## config.mk

```make
export PLATFORM = asap7
export DESIGN_NAME = axis_frame_accumulator
export DESIGN_NICKNAME = d
export VERILOG_FILES = /design/src/rtl/axis_frame_accumulator.sv
export SDC_FILE = /design/constraint.sdc
export NUM_CORES = 1
export LEC_CHECK = 0
export ABC_AREA = 1
export BUFFER_PORTS_ARGS = -buffer_cell BUFx4_ASAP7_75t_R
export CORE_MARGIN = 3
export CORE_UTILIZATION = 30
export CORNER = WC
export CTS_CLUSTER_DIAMETER = 40
export DETAILED_ROUTE_END_ITERATION = 12
export GPL_TIMING_DRIVEN = 0
export SLEW_MARGIN = 20
export SYNTH_ARGS = -nofsm -noshare
export SYNTH_HDL_FRONTEND = slang
export SYNTH_SLANG_ARGS = --single-unit
```

## constraint.sdc

```tcl
# times in ps, capacitances in fF
create_clock -name sys_clk -period 1380 [get_ports sys_clk]
set_input_delay 276 -clock sys_clk [delete_from_list [all_inputs] [get_ports sys_clk]]
set_output_delay 276 -clock sys_clk [all_outputs]
set_load 2 [all_outputs]
```

## src/rtl/axis_frame_accumulator.sv

```systemverilog
// -----------------------------------------------------------------------------
// axis_frame_accumulator
//
// Sums a frame of signed AXI-Stream samples. It emits one result beat per
// frame. A frame ends after a programmable number of beats or at an early
// s_axis_tlast, whichever comes first. Arithmetic can saturate or wrap. Any
// overflow inside the frame is reported on m_axis_tuser with the result.
//
// Parameters
//   DATA_W   input sample width (signed)
//   ACC_W    accumulator / result width (signed), ACC_W >= DATA_W
//   CNT_W    width of the beat counter and cfg_frame_len
//   SATURATE 1 = clamp on overflow, 0 = two's-complement wrap
//
// Ports
//   sys_clk, sys_rst_n     clock (rising edge), async active-low reset
//   accu_en                level enable; a frame starts only while high
//   cfg_frame_len          beats per frame, sampled when a frame starts (0 -> 1)
//   accu_finished          one-cycle pulse after the result beat handshakes
//   accu_busy              high while accumulating or holding the result
//   s_axis_*               sample input stream (tvalid/tready/tdata/tlast)
//   m_axis_*               result stream; tlast always 1 with tvalid,
//                          tuser = overflow seen in this frame
// -----------------------------------------------------------------------------
module axis_frame_accumulator #(
   parameter int unsigned DATA_W   = 64,
   parameter int unsigned ACC_W    = 64,
   parameter int unsigned CNT_W    = 16,
   parameter bit          SATURATE = 1'b1
) (
   input  logic              sys_clk,
   input  logic              sys_rst_n,
   input  logic              accu_en,
   input  logic [CNT_W-1:0]  cfg_frame_len,
   output logic              accu_finished,
   output logic              accu_busy,
   input  logic              s_axis_tvalid,
   output logic              s_axis_tready,
   input  logic [DATA_W-1:0] s_axis_tdata,
   input  logic              s_axis_tlast,
   output logic              m_axis_tvalid,
   input  logic              m_axis_tready,
   output logic [ACC_W-1:0]  m_axis_tdata,
   output logic              m_axis_tlast,
   output logic              m_axis_tuser
);

   typedef enum logic [1:0] {
      IDLE   = 2'd0,
      ACCUM  = 2'd1,
      OUTPUT = 2'd2
   } state_t;

   localparam logic [ACC_W-1:0] ACC_MAX = {1'b0, {(ACC_W-1){1'b1}}};
   localparam logic [ACC_W-1:0] ACC_MIN = {1'b1, {(ACC_W-1){1'b0}}};

   state_t             state, state_nxt;
   logic [ACC_W-1:0]   acc, acc_nxt;
   logic [CNT_W-1:0]   cnt, cnt_nxt;
   logic [CNT_W-1:0]   len, len_nxt;
   logic               ovf, ovf_nxt;

   logic               s_tready_nxt;
   logic               m_tvalid_nxt;
   logic [ACC_W-1:0]   m_tdata_nxt;
   logic               m_tlast_nxt;
   logic               m_tuser_nxt;
   logic               finished_nxt;
   logic               busy_nxt;

   logic [ACC_W-1:0]   sample_ext;
   logic [ACC_W-1:0]   sum_raw;
   logic [ACC_W-1:0]   sum_sel;
   logic               beat_ovf;
   logic [CNT_W-1:0]   len_cfg;
   logic               last_beat;

   // Datapath: sign-extend the sample, add, and detect overflow from the signs.
   // Overflow means both operands have the same sign and the result sign differs.
   always_comb begin
      sample_ext = ACC_W'($signed(s_axis_tdata));
      sum_raw    = acc + sample_ext;
      beat_ovf   = (acc[ACC_W-1] == sample_ext[ACC_W-1]) &&
                   (sum_raw[ACC_W-1] != acc[ACC_W-1]);
      sum_sel    = sum_raw;
      if (SATURATE && beat_ovf) begin
         // The clamp direction follows the common operand sign.
         sum_sel = acc[ACC_W-1] ? ACC_MIN : ACC_MAX;
      end
      len_cfg   = (cfg_frame_len == '0) ? CNT_W'(1) : cfg_frame_len;
      last_beat = (cnt == (len - CNT_W'(1))) || s_axis_tlast;
   end

   // Next-state and next-output logic. All outputs are registered.
   always_comb begin
      state_nxt    = state;
      acc_nxt      = acc;
      cnt_nxt      = cnt;
      len_nxt      = len;
      ovf_nxt      = ovf;
      s_tready_nxt = s_axis_tready;
      m_tvalid_nxt = m_axis_tvalid;
      m_tdata_nxt  = m_axis_tdata;
      m_tlast_nxt  = m_axis_tlast;
      m_tuser_nxt  = m_axis_tuser;
      finished_nxt = 1'b0;
      busy_nxt     = accu_busy;

      case (state)
         IDLE: begin
            s_tready_nxt = 1'b0;
            if (accu_en) begin
               len_nxt      = len_cfg;
               acc_nxt      = '0;
               cnt_nxt      = '0;
               ovf_nxt      = 1'b0;
               s_tready_nxt = 1'b1;
               busy_nxt     = 1'b1;
               state_nxt    = ACCUM;
            end
         end

         ACCUM: begin
            if (s_axis_tvalid && s_axis_tready) begin
               acc_nxt = sum_sel;
               cnt_nxt = cnt + CNT_W'(1);
               ovf_nxt = ovf | beat_ovf;
               if (last_beat) begin
                  m_tdata_nxt  = sum_sel;
                  m_tvalid_nxt = 1'b1;
                  m_tlast_nxt  = 1'b1;
                  m_tuser_nxt  = ovf | beat_ovf;
                  s_tready_nxt = 1'b0;
                  state_nxt    = OUTPUT;
               end
            end
         end

         OUTPUT: begin
            // tdata and tuser hold their values until the handshake.
            if (m_axis_tvalid && m_axis_tready) begin
               m_tvalid_nxt = 1'b0;
               m_tlast_nxt  = 1'b0;
               finished_nxt = 1'b1;
               busy_nxt     = 1'b0;
               state_nxt    = IDLE;
            end
         end

         default: begin
            state_nxt = IDLE;
         end
      endcase
   end

   always_ff @(posedge sys_clk or negedge sys_rst_n) begin
      if (!sys_rst_n) begin
         state         <= IDLE;
         acc           <= '0;
         cnt           <= '0;
         len           <= '0;
         ovf           <= 1'b0;
         s_axis_tready <= 1'b0;
         m_axis_tvalid <= 1'b0;
         m_axis_tdata  <= '0;
         m_axis_tlast  <= 1'b0;
         m_axis_tuser  <= 1'b0;
         accu_finished <= 1'b0;
         accu_busy     <= 1'b0;
      end else begin
         state         <= state_nxt;
         acc           <= acc_nxt;
         cnt           <= cnt_nxt;
         len           <= len_nxt;
         ovf           <= ovf_nxt;
         s_axis_tready <= s_tready_nxt;
         m_axis_tvalid <= m_tvalid_nxt;
         m_axis_tdata  <= m_tdata_nxt;
         m_axis_tlast  <= m_tlast_nxt;
         m_axis_tuser  <= m_tuser_nxt;
         accu_finished <= finished_nxt;
         accu_busy     <= busy_nxt;
      end
   end

endmodule

```

# Yosys cells after proc, flatten, opt, wreduce, memory -nomap -nowiden
# Cells that the tools add are included.
# totals
ff_bits	168
latch_bits	0
mem_bits_rw	0
mem_bits_ro	0
input_bits	86
out_inout_bits	70
wordCells	69
memories	0
# classes
n_addsub	3
n_mul	0
div	0
order_cmp	0
n_eq_ne	9
shifts	0
mux	29
n_bitwise	1
reduce_logical	16
# ops
op	count
$mux 64	4
$pmux 64 s2	1
$add 64x64->64	1
$mux 16	3
$pmux 16 s2	1
$add 16x1->16 const B	1
$eq 16x16->1	1
$logic_not 16->1	1
$sub 16x1->16 const B	1
$reduce_and 3->1	4
$mux 1	11
$mux 2	4
$ne 2x2->1 const B	4
$pmux 1 s2	4
$reduce_and 4->1	2
$pmux 2 s3	1
$reduce_bool 2->1	3
$logic_and 1x1->1	3
$eq 2x1->1 const B	1
$eq 2x2->1 const B	1
$logic_not 2->1	1
$reduce_and 2->1	1
$eq 1x1->1	1
$logic_or 1x1->1	1
other kinds (2)	2

# Longest topological paths before layout
# depth
depth_word	6
depth_mapped	17
depth_no_buf	17

# Worst setup path before layout
# OpenSTA, ideal clock, no wires.
# synth_timing
kind	input -> register
startpoint	in s_axis_tdata[37]
endpoint	reg acc[52]
setup_ps	39.2
t_arrival_ps	748.7
required_ps	1340.8
path_slack_ps	592.1
cell_stages	12
path_buffers	2
cell_sequence	XNOR2x2 AND4x1 AND2x2 INVx1 NOR2x1 AND2x2 OAI21x1 NAND3x1 BUFx2 BUFx4 AOI21x1 OAI21x1
# synth_between
elab_chain_cells	6
# synth_rtl
item	line_no	rtl
from (decl)	39	input logic [DATA_W-1:0] s_axis_tdata,
$add 64x64->64 *	82	sum_raw = acc + sample_ext;
$ne 1x1->1	84	(sum_raw[ACC_W-1] != acc[ACC_W-1]);
$logic_and 1x1->1	83	beat_ovf = (acc[ACC_W-1] == sample_ext[ACC_W-1]) &&
$mux 64 *	86	if (SATURATE && beat_ovf) begin
$mux 64 *	124	if (s_axis_tvalid && s_axis_tready) begin
$pmux 64 s2 *	109	case (state)
to (signal assigned)	172	acc <= acc_nxt;
to (decl)	58	logic [ACC_W-1:0] acc, acc_nxt;
# Mark *: on every way between the ends. The rest lies on a longest branch, timed or not. The select of a mux whose other input is x is not followed.
# A chain may end at the register's enable or synchronous reset.

# Worst setup path after layout
# layout_timing
startpoint	in s_axis_tdata[47]
endpoint	reg acc[62]
# Same word-level chain as after synthesis.

==> impl_metrics.ini <==
[clock_network]
htreeDepth = 4
cts.sinks = 168
tritoncts = done
path_clk_slew_ps = 21
ctsHoldBuffers = 0
clock_latency_ps = 123
clock_path_buffers = 2
cts-buffers-inserted = 17
cts_resized = 0
cts_setup_buffers = 0
root_buffer = BUFx8

[placement]
pre_cts_ws_ps = 470.3
routabilityCongestion = 0.5818
io_buffer_count = 155
placedCellCount = 2347
dp_hpwl_mm = 5.041

[cells_and_area]
finish.net_count = 2207
final_common_cell = INVx1
final_util_pct = 36.00
final_cell_mix = INVx1 (310), NAND2x1 (210), OAI21x1 (198), DFFASRHQNx1 (168), TIEHIx1 (168)
drive_gt1_share_pct = 27.19
antenna_cells_inserted = 0
fin_cells = 2379
area_growth_syn_to_layout_pct = 18.44

[timing]
maxClockFrequency_ghz = 1.261
slew_violations = 0
min_period_ps = 792.9
fin_setup_tns_ps = 0
rsz0062_at_grt = false
worst_pin_slew_ps = 182.2
hold_viol_final = 0
finalSetupViolations = 0
setup_slack_ps = 587.1
fin_crit_sh_pct = 57.46
finClkSkew_ps = 11.80
relSlewSlack_pct = 43.05

[worst_setup_path]
worst-path-max-fanout = 10
crit_type = in -> reg
worstSetupEndpointType = flop
crit_arrival_ps = 870
setup.worst_path.start_class = input port
crit_required_ps = 1457

[die]
core.rowCount = 98
dieArea_mm2 = 0.001074
initial_utilization_pct = 30.39
die_height_um = 32.77
die_x_um = 32.77
core_area_um2 = 707.3
io-pin-count = 156

[grt]
grt_pass1_vias = 14870
grt_max_degree = 64
overflow = 0
grt_usage_pct = 6.526
grt_pass1_wl_mm = 8.616

[logic_synthesis]
synth_seq_cells = 168
synth_fa_ha_area_share_pct = 0.8886
synthArstFlopShare_pct = 100.0
syn_inst = 1777
yosysWarnings = 1
synth-compound-area-share_pct = 27.54
syn_area_um2 = 215.0
synth_comb_area_leader = compound AO/OA/AOI/OAI gates
yosys.area_share.simple_pct = 23.43
yosysSeqAreaShare_pct = 29.63
synthDistinctLibCells = 38
postSynthAreaPerCell_um2 = 0.1210
synth_ff_type = DFFASRHQNx1
synth-xor-area-share_pct = 10.08

[routing]
wl_mm = 5.826
vias = 15990
via_per_inst = 6.719
avgRoutedWirePerCell_um = 2.449
drc = 0
drtIter0Drc = 183
firstDrtPassIters = 4
postRouteAntennaNets = 0

[status]
status = finished clean

[pwr]
power_density_mw_per_mm2 = 3834
total_power_w = 0.0009762
ir_drop_mv = 1.069
p_leak_nw = 2736

[job]
drv_cap = 0

[min_path]
hold_path_class = reg -> reg
## power breakdown
group | leakage [nW] | total (W) | switching [W] | internal (W)
Clock | 149 | 0.000130 | 0.0000580 | 0.0000720
Combinational | 2220 | 0.000634 | 0.000349 | 0.000283
Sequential | 363 | 0.000212 | 0.0000366 | 0.000175
## cell usage after synthesis, types with 2 or more instances
master	n	area share, %
INVx1	310	6.3
NAND2x1	210	8.5
OAI21x1	198	11
DFFASRHQNx1	168	30
AOI21x1	158	8.6
AND2x2	137	5.6
NOR2x1	133	5.4
AO21x1	126	5.1
XOR2x2	71	5.3
XNOR2x2	63	4.7
OA21x2	36	1.7
BUFx2	35	1.2
AND3x1	22	0.90
OR3x1	18	0.73
BUFx3	13	0.53
MAJx2	13	0.79
NAND3x1	10	0.75
OAI22x1	7	0.47
OR2x2	6	0.24
AND4x1	4	0.19
NOR2x2	4	0.27
AO32x1	3	0.16
AOI211x1	3	0.24
AOI22x1	3	0.20
BUFx6f	3	0.20
NAND2x2	3	0.20
NOR3x1	3	0.22
OR4x1	3	0.14
AOI221x1	2	0.19
BUFx4	2	0.095
INVx3	2	0.068
OR5x1	2	0.11
## final timing paths
kind	endpoint	cells past startpoint	slack, ps	start
min	m_axis_tdata[30]	1	81	m_axis_tdata[30]
max reg2reg	m_axis_tdata[43]	13	616	len[0]
min reg2reg	m_axis_tdata[30]	1	81	m_axis_tdata[30]
max	acc[62]	15	587	s_axis_tdata[47]
min in group asynchronous	m_axis_tdata[0]	1	154	sys_rst_n
max in group asynchronous	m_axis_tdata[53]	3	999	sys_rst_n
## per-layer routing
layer / track usage (%) / wire (µm)
M7: 0 / 0
M6: 0 / 0
M5: 2.924 / 378
M4: 2.302 / 491
M3: 12.65 / 2735
M2: 14.05 / 2221
## stage by stage
stage / hold slack, ps / instance area, µm²
finish: 81.10 / 254.6
global route: 84.41 / 254.6
CTS: 82.30 / 254.6
detailed placement: 82.45 / 246.2
global placement: 81.74 / 245.3
floorplan: 79.13 / 222.3
## sequential cells by signal (all words and copies together), names as in the netlist
| name | flops |
|---|---|
| accu_busy | 1 |
| len | 16 |
| ovf | 1 |
| m_axis_tdata | 64 |
| cnt | 16 |
| m_axis_tlast | 1 |
| acc | 64 |
| s_axis_tready | 1 |
| m_axis_tuser | 1 |
| accu_finished | 1 |
| state | 2 |
## worst max-delay path, stage by stage
cell and delay [ps]:
BUFx4 38, XOR2x2 45, INVx1 26, NAND2x1 27, INVx1 17, AND2x2 36
NAND2x1 25, NOR2x1 29, AND2x2 40, OAI21x1 29, NAND3x1 51, BUFx2 81
BUFx4 80, AOI21x1 38, OAI21x1 23
## kinds of logic after synthesis
logic type      Yosys count
simple gates            556
xor+xnor                135
fa+ha+maj                14
flops                   168
other cells               1
compound gates          537
buf+inv                 366
## area by class of cell
class / instances / area [µm²]
Buffer: 53 / 4.330
Clock buffer: 17 / 5.307
Clock inverter: 15 / 3.062
Fill cell: 3551 / 452.7
Inverter: 313 / 13.76
Multi-Input combinational cell: 1242 / 133.1
Sequential cell: 168 / 63.69
Tap cell: 246 / 7.173
Tie cell: 168 / 7.348
Timing Repair Buffer: 157 / 16.80
(Power assumes the default switching activity.)
